$ cat src/rtl/mc_ctrl_pkg.sv
// Shared encodings for the multi-cycle MIPS main control FSM.
// MC_CTRL_ADDI_EN adds the ADDI_EX/ADDI_WB states to the encoding.
package mc_ctrl_pkg;

    localparam logic [3:0] S_FETCH    = 4'd0;
    localparam logic [3:0] S_DECODE   = 4'd1;
    localparam logic [3:0] S_MEM_ADDR = 4'd2;
    localparam logic [3:0] S_MEM_RD   = 4'd3;
    localparam logic [3:0] S_MEM_WB   = 4'd4;
    localparam logic [3:0] S_MEM_WR   = 4'd5;
    localparam logic [3:0] S_R_EXEC   = 4'd6;
    localparam logic [3:0] S_R_WB     = 4'd7;
    localparam logic [3:0] S_BRANCH   = 4'd8;
    localparam logic [3:0] S_JUMP     = 4'd9;
    localparam logic [3:0] S_TRAP     = 4'd10;
`ifdef MC_CTRL_ADDI_EN
    localparam logic [3:0] S_ADDI_EX  = 4'd11;
    localparam logic [3:0] S_ADDI_WB  = 4'd12;
`endif

    localparam logic [5:0] OP_RTYPE = 6'b000000;
    localparam logic [5:0] OP_LW    = 6'b100011;
    localparam logic [5:0] OP_SW    = 6'b101011;
    localparam logic [5:0] OP_BEQ   = 6'b000100;
    localparam logic [5:0] OP_J     = 6'b000010;
    localparam logic [5:0] OP_ADDI  = 6'b001000;

    localparam logic [1:0] ALUOP_ADD   = 2'b00;
    localparam logic [1:0] ALUOP_SUB   = 2'b01;
    localparam logic [1:0] ALUOP_FUNCT = 2'b10;

    localparam logic [1:0] ALUB_RT     = 2'b00;
    localparam logic [1:0] ALUB_FOUR   = 2'b01;
    localparam logic [1:0] ALUB_IMM    = 2'b10;
    localparam logic [1:0] ALUB_IMM_SH = 2'b11;

    localparam logic [1:0] PCS_ALU    = 2'b00;
    localparam logic [1:0] PCS_ALUOUT = 2'b01;
    localparam logic [1:0] PCS_JUMP   = 2'b10;

    typedef struct packed {
        logic       pcwrite;
        logic       pcwritecond;
        logic       iord;
        logic       memread;
        logic       memwrite;
        logic       irwrite;
        logic       memtoreg;
        logic       regdst;
        logic       regwrite;
        logic       alusrca;
        logic [1:0] alusrcb;
        logic [1:0] aluop;
        logic [1:0] pcsource;
        logic       illegal_op;
    } ctrl_t;

endpackage

$ cat src/rtl/mc_ctrl_decode.sv
// Moore decoder: current FSM state -> raw datapath control bundle.
// MC_CTRL_ADDI_EN adds the ADDI execute/write-back decodes.
import mc_ctrl_pkg::*;

module mc_ctrl_decode (
    input  logic [3:0] i_state,
    output ctrl_t      o_ctrl
);

    ctrl_t w_ctrl;

    always_comb begin
        w_ctrl = '0;
        case (i_state)
            S_FETCH: begin
                w_ctrl.memread  = 1'b1;
                w_ctrl.irwrite  = 1'b1;
                w_ctrl.pcwrite  = 1'b1;
                w_ctrl.alusrcb  = ALUB_FOUR;
                w_ctrl.aluop    = ALUOP_ADD;
                w_ctrl.pcsource = PCS_ALU;
            end
            S_DECODE: begin
                w_ctrl.alusrcb = ALUB_IMM_SH;
                w_ctrl.aluop   = ALUOP_ADD;
            end
            S_MEM_ADDR: begin
                w_ctrl.alusrca = 1'b1;
                w_ctrl.alusrcb = ALUB_IMM;
                w_ctrl.aluop   = ALUOP_ADD;
            end
            S_MEM_RD: begin
                w_ctrl.memread = 1'b1;
                w_ctrl.iord    = 1'b1;
            end
            S_MEM_WB: begin
                w_ctrl.memtoreg = 1'b1;
                w_ctrl.regwrite = 1'b1;
            end
            S_MEM_WR: begin
                w_ctrl.memwrite = 1'b1;
                w_ctrl.iord     = 1'b1;
            end
            S_R_EXEC: begin
                w_ctrl.alusrca = 1'b1;
                w_ctrl.alusrcb = ALUB_RT;
                w_ctrl.aluop   = ALUOP_FUNCT;
            end
            S_R_WB: begin
                w_ctrl.regdst   = 1'b1;
                w_ctrl.regwrite = 1'b1;
            end
            S_BRANCH: begin
                w_ctrl.alusrca     = 1'b1;
                w_ctrl.alusrcb     = ALUB_RT;
                w_ctrl.aluop       = ALUOP_SUB;
                w_ctrl.pcsource    = PCS_ALUOUT;
                w_ctrl.pcwritecond = 1'b1;
            end
            S_JUMP: begin
                w_ctrl.pcsource = PCS_JUMP;
                w_ctrl.pcwrite  = 1'b1;
            end
            S_TRAP: w_ctrl.illegal_op = 1'b1;
`ifdef MC_CTRL_ADDI_EN
            S_ADDI_EX: begin
                w_ctrl.alusrca = 1'b1;
                w_ctrl.alusrcb = ALUB_IMM;
                w_ctrl.aluop   = ALUOP_ADD;
            end
            S_ADDI_WB: w_ctrl.regwrite = 1'b1;
`endif
            default: w_ctrl = '0;
        endcase
    end

    assign o_ctrl = w_ctrl;

endmodule

$ cat src/rtl/mc_main_control.sv
// Multi-cycle MIPS main control FSM: state register, sequencing, gating.
// Define MC_CTRL_ADDI_EN to execute addi instead of trapping on it.
import mc_ctrl_pkg::*;

module mc_main_control #(
    parameter logic [3:0] RESET_STATE = S_FETCH
) (
    input  logic       clk,
    input  logic       rst,
    input  logic [5:0] opcode,
    input  logic       mem_ready,
    output logic       pcwrite,
    output logic       pcwritecond,
    output logic       iord,
    output logic       memread,
    output logic       memwrite,
    output logic       irwrite,
    output logic       memtoreg,
    output logic       regdst,
    output logic       regwrite,
    output logic       alusrca,
    output logic [1:0] alusrcb,
    output logic [1:0] aluop,
    output logic [1:0] pcsource,
    output logic       illegal_op,
    output logic [3:0] state
);

    logic [3:0] r_state;
    logic       r_is_sw;
    logic [3:0] w_next;
    logic       w_fetch_wait;
    logic       w_on;
    ctrl_t      w_ctrl;

    mc_ctrl_decode u_decode (
        .i_state (r_state),
        .o_ctrl  (w_ctrl)
    );

    always_comb begin
        w_next = S_FETCH;
        case (r_state)
            S_FETCH:    w_next = mem_ready ? S_DECODE : S_FETCH;
            S_DECODE: begin
                case (opcode)
                    OP_RTYPE:     w_next = S_R_EXEC;
                    OP_LW, OP_SW: w_next = S_MEM_ADDR;
                    OP_BEQ:       w_next = S_BRANCH;
                    OP_J:         w_next = S_JUMP;
`ifdef MC_CTRL_ADDI_EN
                    OP_ADDI:      w_next = S_ADDI_EX;
`endif
                    default:      w_next = S_TRAP;
                endcase
            end
            S_MEM_ADDR: w_next = r_is_sw ? S_MEM_WR : S_MEM_RD;
            S_MEM_RD:   w_next = mem_ready ? S_MEM_WB : S_MEM_RD;
            S_MEM_WR:   w_next = mem_ready ? S_FETCH : S_MEM_WR;
            S_R_EXEC:   w_next = S_R_WB;
`ifdef MC_CTRL_ADDI_EN
            S_ADDI_EX:  w_next = S_ADDI_WB;
`endif
            default:    w_next = S_FETCH;
        endcase
    end

    // lw/sw is resolved in DECODE so opcode is never looked at again
    always_ff @(posedge clk) begin
        if (rst) begin
            r_state <= RESET_STATE;
            r_is_sw <= 1'b0;
        end else begin
            r_state <= w_next;
            if (r_state == S_DECODE)
                r_is_sw <= (opcode == OP_SW);
        end
    end

    assign w_on         = ~rst;
    assign w_fetch_wait = (r_state == S_FETCH) & ~mem_ready;

    assign pcwrite     = w_on & w_ctrl.pcwrite & ~w_fetch_wait;
    assign irwrite     = w_on & w_ctrl.irwrite & ~w_fetch_wait;
    assign pcwritecond = w_on & w_ctrl.pcwritecond;
    assign iord        = w_on & w_ctrl.iord;
    assign memread     = w_on & w_ctrl.memread;
    assign memwrite    = w_on & w_ctrl.memwrite;
    assign memtoreg    = w_on & w_ctrl.memtoreg;
    assign regdst      = w_on & w_ctrl.regdst;
    assign regwrite    = w_on & w_ctrl.regwrite;
    assign alusrca     = w_on & w_ctrl.alusrca;
    assign alusrcb     = w_on ? w_ctrl.alusrcb : 2'b00;
    assign aluop       = w_on ? w_ctrl.aluop : 2'b00;
    assign pcsource    = w_on ? w_ctrl.pcsource : 2'b00;
    assign illegal_op  = w_on & w_ctrl.illegal_op;
    assign state       = w_on ? r_state : 4'd0;

endmodule

$ cat config.mk
export PLATFORM = asap7
export DESIGN_NAME = mc_main_control
export DESIGN_NICKNAME = d
export VERILOG_FILES = /design/src/rtl/mc_ctrl_pkg.sv /design/src/rtl/mc_ctrl_decode.sv /design/src/rtl/mc_main_control.sv
export SDC_FILE = /design/constraint.sdc
export NUM_CORES = 1
export LEC_CHECK = 0
export BUFFER_PORTS_ARGS = -buffer_cell BUFx2_ASAP7_75t_R
export CAP_MARGIN = 20
export CORE_MARGIN = 1
export CORE_UTILIZATION = 33
export CORNER = BC
export DETAILED_ROUTE_END_ITERATION = 10
export GPL_TIMING_DRIVEN = 0
export PLACE_DENSITY = 0.57
export SYNTH_ARGS = -nofsm -noshare
export SYNTH_HDL_FRONTEND = slang
export SYNTH_HIERARCHICAL = 1
export SYNTH_MINIMUM_KEEP_SIZE = 0
export SYNTH_SLANG_ARGS = --single-unit
$ cat constraint.sdc
# times in ps, capacitances in fF
create_clock -name clk -period 200 [get_ports clk]
set_input_delay 0 -clock clk [delete_from_list [all_inputs] [get_ports clk]]
set_output_delay 0 -clock clk [all_outputs]
set_load 2 [all_outputs]
* Word level (Yosys, flattened, before mapping)
Cells that the tools add are included. W data, S select, Z words.
Storage, ports and cells: bits in registers 5, bits in latches 0, bits in writable memories 0, ROM bits 0, input port bits 9, output and inout bits 21, logic and storage cells 64, memories kept 0
Cells by class: add/sub/neg operators 0, multiply operators 0, divide/modulo/power cells 0, $lt $le $gt $ge 0, equal/unequal tests 14, shift operators 0, mux-type cells 23, bitwise operators 17, reduce and logical (&&, ||, !) cells 8
Operator list (count):
- $pmux W4 S6 | 1
- $pmux W4 S5 | 1
- $eq A4 B3 Y1 const B | 4
- $pmux W4 S4 | 1
- $and A1 B1 Y1 | 14
- $eq A4 B4 Y1 const B | 3
- $eq A6 B6 Y1 const B | 2
- $mux W1 | 12
- $reduce_or A2 Y1 | 5
- $mux W3 | 3
- $eq A4 B2 Y1 const B | 2
- $eq A6 B2 Y1 const B | 1
- $eq A6 B3 Y1 const B | 1
- $logic_not A6 Y1 | 1
- $mux W2 | 3
- $eq A4 B1 Y1 const B | 1
- $logic_not A4 Y1 | 1
- $mux W4 | 1
- $pmux W2 S2 | 1
- $not A1 Y1 | 3
- $reduce_or A3 Y1 | 1

* Depth between registers and ports, before layout
Gate-level depths: netlist of run 1.
word-level depth 5, gate-level depth with buffers 7, depth with buffers taken out 5

* Modules after synthesis
Netlist of run 1, hierarchy kept.
By module, submodules not included:
- mc_main_control | times used 1, cells each 75, area an instance 8.004 sq um, seq. area each 1.458 sq um
- mc_ctrl_decode | times used 1, cells each 35, area an instance 3.426 sq um, seq. area each 0.000 sq um

* Worst setup path after synthesis of run 1
No wires, ideal clock.
kind register to register, start point register r_state[0], end point register r_is_sw, library setup time 15.1 ps, data arrival time 131.1 ps, required time 184.9 ps, setup slack 53.8 ps, stages on the path, launching flop included 6, buffers on the path 1, period minus slack after synthesis 146.2 ps, cell sequence DFFHQNx1 -> BUFx6f -> INVx8 -> AND4x2 -> AND4x1 -> OA21x2
Between the ends: cells in the longest elaborated chain, start to end 1
Ends and longest elaborated chain:
- from (decl) | line mc_main_control.sv:29 | logic [3:0] r_state;
- from (signal assigned) | line mc_main_control.sv:74 | r_state <= w_next;
- $eq A4 B1 Y1 | line mc_main_control.sv:75 | if (r_state == S_DECODE)
- to (signal assigned) | line mc_main_control.sv:76 | r_is_sw <= (opcode == OP_SW);
- to (decl) | line mc_main_control.sv:30 | logic r_is_sw;
Every way passes these cells. A chain may end at the register's enable or synchronous reset.

==> results.ini, run 1 <==
[worst_setup_path]
crit_chain=BUFx6f > INVx2 > BUFx6f > INVx1 > AND3x4 > OR2x6 > AND2x2 > BUFx2
r2r_slack_ps=51
cp_data_required_time_ps=200
worstSetupPathType=reg -> out
critPathLaunch=r_state[1]
endpoint=alusrca
crit_path_frequent_cell=BUFx6f
r2r-start=r_state[0]
cp.arrival_ps=190
slowest_delay_ps=37
crit_path_end_kind=primary output
crit_fanout=10
cp_slowest_cell=DFFHQNx1
critPathLaunchType=register
crit_family=buffers and inverters
r2r_cells=5
crit_buf_inv=5
worstSetupPathDepth=8
r2r-end=r_is_sw

[pwr]
p_leak_nw=11.40
power_density_nw_per_um2=13140
ir_worst_vdd_v=0.004718

[grt]
grt_pass1_wl_um=378
grt_pass1_vias=912
grtUsageTotal=0.04647
grt_max_degree=11
grt_overflow_total=0

[cts]
clk-insertion-delay-late_ps=26
cts_setup_buffers=0
htreeDepth=1
cts_root_buf=BUFx2
cts_resized=0
clockBufferDepth=2
cts_tree=built
cts_sinks=5
cts_buffers=3
clkTransAtPathRegs_ps=9

[timing]
slew_headroom=0.8794
rsz0062_at_grt=false
fmax_mhz=5269
final-setup-viol-count=0
finalSetupTns_ps=0
slew_violations=0
holdWs_ps=4.537
post-route-min-period_ps=189.8
skew_ps=0.9465
fin_crit_sh=0.9489
worst_pin_slew_ps=38.59
hold_violations=0
setup_ws_ps=10.22

[routing]
first_iter_violations=17
routedWlPerCell_um=1.188
viasPerCell=5.172
routed_wirelength_um=221
vias=962
m4_length_um=17
ant_nets=0
m3WireLength_um=91
remaining_drc_errors=0
firstDrtPassIters=2
m2_length_um=95

[placed_design]
place.port_buffers=28
dp_cells=180
dp_hpwl_um=184.8
gp_congestion=0.4656
pre_cts_slack_ps=40.72

[synthesis]
yosys-top-cells-area=AND2x2, DFFHQNx1, AND3x1, NOR2x1, AND4x1
yosys.area.top_type_share=0.1301
yosysTopAreaCell=AND2x2
ys_ff_latch=5
netlist_area_um2=11.43
synthArstFlopShare=0
ys_seq_area_frac=0.1276
ys_types=29
yosys_warnings=33
synth_flop_cell=DFFHQNx1
syn-num-nets=119
synth_area_per_cell_um2=0.1039
syn_inst=110

[final_layout]
final_cell_mix=BUFx2, AND2x2, INVx1, NOR2x1, AND3x1
multiInputGateArea_um2=7.888
ff_latch_area_um2=1.458
layout_commonest_cell=BUFx2
finish.net_count=154
nFillCells=196
antenna_cells=0
layout-drive-gt1-share=0.5972
area_delta_synth_final_pct=32.39
final_cells=186

[run]
cap_violations=0

[hold_path]
min_path_type=in -> reg

[floorplanning]
placementRows=21
core_um2=33.07
initial_core_util=0.3457
fp.dieArea_um2=62.17
ioPinCount=30
die_h_um=7.885
die_x_um=7.885

[status]
status=complete, no violations

## cell families (layout without fill, tap and decap cells)
family	count (synthesis)	after routing	synth area share
XOR/XNOR	5	5	0.07270
AND/OR/NAND/NOR	64	64	0.5446
flip-flops	5	5	0.1276
buffers and inverters	28	62	0.1824
AO/OA/AOI/OAI	8	8	0.07270
## worst reg2reg max path: cells and delay by family, from the launching register on
| kind | cells | stage delay, ps |
|---|---|---|
| compound gates | 1 | 15 |
| buf+inv | 2 | 30 |
| simple gates | 2 | 58 |
| flops | 1 | 37 |
## synthesized netlist by cell type, types with 2 or more instances
cell type / n
XOR2x2: 2
DFFHQNx1: 5
OR3x1: 6
NAND2x1: 3
OR3x4: 3
BUFx2: 4
BUFx6f: 4
NOR2x1: 10
BUFx3: 2
AND3x1: 10
AND4x1: 7
AND2x2: 17
OA21x2: 5
INVx2: 5
AND4x2: 3
INVx1: 11
## cell type report
cell class | instances | share of cell area
Timing Repair Buffer | 30 | 0.1445
Buffer | 11 | 0.07707
Tap cell | 42 | 0.08093
Multi-Input combinational cell | 77 | 0.5212
Sequential cell | 5 | 0.09634
Inverter | 17 | 0.06069
Clock buffer | 4 | 0.01927
## sequential cells by signal, summed over array words and instances (netlist names)
register	count
r_state	4
r_is_sw	1
## routing by layer
| metal | vias up | global-route usage | share of wire |
|---|---|---|---|
| M7 | - | 0 | 0 |
| M6 | 0 | 0 | 0 |
| M5 | 0 | 0.02305 | 0.072 |
| M4 | 19 | 0.01111 | 0.077 |
| M3 | 47 | 0.08457 | 0.41 |
| M2 | 475 | 0.1094 | 0.43 |
| M1 | 421 | - | - |
## worst min path at each step
stage	slack [ps]	startpoint	endpoint	cells after the start
6_report	5	opcode[1]	r_state[0]	3
5_1_grt	4	opcode[1]	r_state[0]	3
4_1_cts	4	opcode[0]	r_state[3]	4
3_5_place_dp	21	opcode[0]	r_state[3]	3
3_3_place_gp	21	opcode[0]	r_state[3]	3
2_1_floorplan	7	opcode[0]	r_state[3]	2
## through the flow
step	power [mW]	util	area (um2)
2_1_floorplan	0.1366	-	11.43
3_3_place_gp	0.1565	0.4444	14.70
3_5_place_dp	0.1569	0.4444	14.70
4_1_cts	0.1999	0.4577	15.13
5_1_grt	0.2059	0.4577	15.13
6_report	0.1989	0.4577	15.13
## report_power, final
part	switching, mW	leakage [nW]	internal, mW	total (mW)
logic	0.0538	10.4	0.0586	0.112
registers	0.00194	0.817	0.0418	0.0437
clock network	0.0166	0.174	0.0262	0.0428
total	0.0723	11.4	0.127	0.199
## timing repair
action,CTS,global route
endpoints found under the hold margin,2,0
setup endpoints to repair,0,0
hold buffers,2,0
(Power assumes the default switching activity.)
==> run 2, diff against run 1 <==
- PLACE_DENSITY: 0.57 -> 0.6
==> run 2 against run 1 <==
Routed wire length fell by 2.7%. Utilization did not move. Hold slack got worse by 0.39 ps. Largest cell class unchanged. Critical path type unchanged.
==> results.ini, run 2 (synthesis results as in run 1) <==
[status]
status=complete, no violations

[grt]
grt_pass1_vias=902
grtUsageTotal=0.04503
grt_max_degree=11
grt_overflow_total=0
grt_pass1_wl_um=367

[timing]
hold_violations=0
skew_ps=1.304
fin_crit_sh=0.9485
worst_pin_slew_ps=37.82
fmax_mhz=5271
rsz0062_at_grt=false
slew_violations=0
final-setup-viol-count=0
slew_headroom=0.8818
post-route-min-period_ps=189.7
finalSetupTns_ps=0

[worst_setup_path]
cp.arrival_ps=190
r2r-start=r_state[0]
crit_fanout=9
crit_chain=BUFx6f > INVx8 > BUFx6f > NOR2x2 > AND3x4 > OR2x6 > AND2x2 > BUFx2
critPathLaunch=r_state[0]
worstSetupPathType=reg -> out
cp_data_required_time_ps=200
critPathLaunchType=register
crit_path_end_kind=primary output
cp_slowest_cell=DFFHQNx1
slowest_delay_ps=37
crit_path_frequent_cell=BUFx6f

[routing]
ant_nets=0
vias=940
routed_wirelength_um=215
viasPerCell=5.054
firstDrtPassIters=2
routedWlPerCell_um=1.156
first_iter_violations=9
remaining_drc_errors=0

[final_layout]
layout-drive-gt1-share=0.5972
regMostFlops=r_state
final_cell_mix=BUFx2, AND2x2, INVx1, NOR2x1, AND3x1
antenna_cells=0
layout_commonest_cell=BUFx2
nFillCells=195
area_delta_synth_final_pct=32.39
largest_reg_flops=4
postLayoutCellArea_um2=15.13
top_regs=r_state: 4 flops, r_is_sw: 1 flops
finish.net_count=154

[cts]
clkTransAtPathRegs_ps=10
cts_root_buf=BUFx2
cts_tree=built
cts_setup_buffers=0
clk-insertion-delay-late_ps=26
htreeDepth=1
clockBufferDepth=2
cts_sinks=5
cts_buffers=3

[floorplanning]
placementRows=21
fp.dieArea_um2=62.17
initial_core_util=0.3457
ioPinCount=30
die_h_um=7.885
die_x_um=7.885
core_um2=33.07

[pwr]
p_leak_nw=11.40
power_density_nw_per_um2=13120
ir_worst_vdd_v=0.005100

[run]
cap_violations=0

[placed_design]
gp_congestion=0.4589
dp_hpwl_um=181
dpl-instance-area_um2=14.70
place.port_buffers=28

[hold_path]
min_path_type=in -> reg
min-delay-start=opcode[1]

[run 2: cell counts in the layout (fill, tap and decap cells not counted)]
Identical to the previous run, type by type.
[run 2: final cells by class]
class	instances	area, um2	area share
plain buffers	11	1.166	0.07707
clock buffers	4	0.2916	0.01927
inverters	17	0.9185	0.06069
multi-input cells	77	7.888	0.5212
flip-flops and latches	5	1.458	0.09634
well taps	42	1.225	0.08093
repair buffers	30	2.187	0.1445
[run 2: repair_timing]
action	CTS	global route
resized for setup	0	0
hold endpoints to repair	2	0
hold buffers	2	0
[run 2: worst max-delay path, delay by kind of cell (launching register included)]
family | cells | cell delay [ps]
simple gates | 4 | 65
buf+inv | 4 | 57
flops | 1 | 37
[run 2: stage by stage]
| step | std cells | worst slack [ps] | hold slack [ps] | power (mW) | utilization |
|---|---|---|---|---|---|
| global placement | 180 | 40.77 | 21.03 | 0.1564 | 0.4444 |
| global route | 186 | 4.574 | 4.769 | 0.2055 | 0.4577 |
| floorplan | 110 | 53.85 | 6.644 | 0.1366 | - |
| detailed placement | 180 | 40.73 | 21.19 | 0.1570 | 0.4444 |
| CTS | 186 | 11.65 | 4.469 | 0.1991 | 0.4577 |
| finish | 186 | 10.30 | 4.144 | 0.1986 | 0.4577 |
[run 2: worst paths after layout]
path              cells after the start         end  slack (ps)
setup / recovery                      8     alusrca          10
hold / removal                        3  r_state[0]           4
setup reg to reg                      5     r_is_sw          50
hold reg to reg                       2     r_is_sw          59
[run 2: layer usage]
layer | GRT usage | up-vias | wire length (um)
M7 | 0 | - | 0
M6 | 0 | 0 | 0
M5 | 0.02089 | 0 | 14
M4 | 0.01250 | 18 | 17
M3 | 0.08457 | 44 | 91
M2 | 0.1028 | 455 | 92
M1 | - | 423 | -
[run 2: report_power, final]
group          switching (mW)  internal [mW]
Sequential            0.00191         0.0418
Combinational          0.0538         0.0586
Clock                  0.0163         0.0262
Total                  0.0720          0.127
==> run 3, diff against run 2 <==
- clock period: 200 -> 180 ps (I/O delays scaled with it)
==> run 3 against run 2 <==
Die area unchanged. Utilization is 0.93 points higher. Sequential power is 10% higher. Cell count up 1.6%. Largest power group unchanged.
==> results.ini, run 3 (synthesis results as in run 1) <==
[status]
status=complete, no violations

[pwr]
p_leak_nw=11.94
sw_frac_of_total=0.3633
ir_worst_vdd_v=0.005428
comb_power_share=0.574
power.switching_mw=0.08109
power.total_mw=0.2232
p_int_mw=0.1421
seq_power_share=0.215
power_density_nw_per_um2=14460
p_clk_frac=0.210

[timing]
slew_violations=0
skew_ps=1.178
post-route-min-period_ps=175.0
final-setup-viol-count=0
finalSetupTns_ps=0
rsz0062_at_grt=false
slew_headroom=0.8894
fmax_mhz=5715
holdWs_ps=4.413
worst_pin_slew_ps=35.39
hold_violations=0
setup_ws_ps=5.016
fin_crit_sh=0.9721

[placed_design]
dpl-instance-area_um2=14.70
dp_cells=180
place.port_buffers=28
pre_cts_slack_ps=20.73
dp_hpwl_um=181
gp_congestion=0.4589

[cts]
clk-insertion-delay-late_ps=26
clockBufferDepth=2
cts_tree=built
cts_sinks=5
cts_root_buf=BUFx2
htreeDepth=1
cts_buffers=3
clkTransAtPathRegs_ps=10

[final_layout]
finish.net_count=157
final_cell_mix=BUFx2, AND2x2, INVx1, NOR2x1, AND3x1
ff_latch_area_um2=1.473
largest_reg_flops=4
final_cells=189
area_delta_synth_final_pct=35.07
top_regs=r_state: 4 flops, r_is_sw: 1 flops
regMostFlops=r_state
multiInputGateArea_um2=7.888
postLayoutCellArea_um2=15.44
utilization=0.4669
layout_commonest_cell=BUFx2
nFillCells=202
antenna_cells=0
layout-drive-gt1-share=0.6122

[grt]
grt_pass1_vias=943
grt_max_degree=11
grt_overflow_total=0
grt_pass1_wl_um=385
grtUsageTotal=0.04793

[floorplanning]
ioPinCount=30
die_h_um=7.885
die_x_um=7.885
core_um2=33.07
placementRows=21
initial_core_util=0.3457
fp.dieArea_um2=62.17

[routing]
firstDrtPassIters=2
ant_nets=0
routedWlPerCell_um=1.201
vias=967
remaining_drc_errors=0
m2_length_um=100
routed_wirelength_um=227
m3WireLength_um=97
viasPerCell=5.116
m4_length_um=16
first_iter_violations=5

[worst_setup_path]
cp.arrival_ps=175
worstSetupPathType=reg -> out
r2r_cells=5
crit_fanout=10
critPathLaunchType=register
crit_path_end_kind=primary output
cp_data_required_time_ps=180

[run]
cap_violations=0

[hold_path]
hold_depth=3
min_path_type=in -> reg

## run 3: layer usage
| layer | share of wire | track usage |
|---|---|---|
| M2 | 0.44 | 0.1138 |
| M6 | 0 | 0 |
| M3 | 0.43 | 0.08883 |
| M4 | 0.070 | 0.01111 |
| M5 | 0.062 | 0.02089 |
| M7 | 0 | 0 |
## run 3: critical path: stages, from the launching register on
cell and delay, ps:
DFFHQNx1 37, BUFx6f 18, INVx3 11, BUFx6f 17
XOR2x1 16, AND3x1 18, AND2x2 15, BUFx2 14
## run 3: power by group through the flow
stage	clock network (mW)	registers, mW	logic [mW]
6_report	0.0470	0.0481	0.128
5_1_grt	0.0492	0.0482	0.134
4_1_cts	0.0469	0.0481	0.134
3_5_place_dp	0	0.0496	0.125
3_3_place_gp	0	0.0497	0.124
2_1_floorplan	0	0.0495	0.102
## run 3: layout make-up
cell class | instances | area share
buffer | 9 | 0.06421
clock buffer | 4 | 0.01889
inverter | 17 | 0.06232
multi-input combinational | 77 | 0.5109
sequential | 5 | 0.09537
tap | 42 | 0.07932
timing repair buffer | 35 | 0.1690
## run 3: what timing repair did
item | CTS | global route
pin swaps | 1 | 0
resized for setup | 5 | 2
cloned | 1 | 0
hold buffers | 2 | 0
setup endpoints to repair | 7 | 7
setup buffers | 4 | 0
endpoints found under the hold margin | 2 | 0
## run 3: worst paths after layout
| kind | start | to | slack (ps) |
|---|---|---|---|
| worst max-delay path | r_state[2] | iord | 5 |
| worst min-delay path | opcode[1] | r_state[0] | 4 |
| worst max register to register | r_state[0] | r_state[3] | 21 |
| worst min register to register | r_is_sw | r_is_sw | 59 |
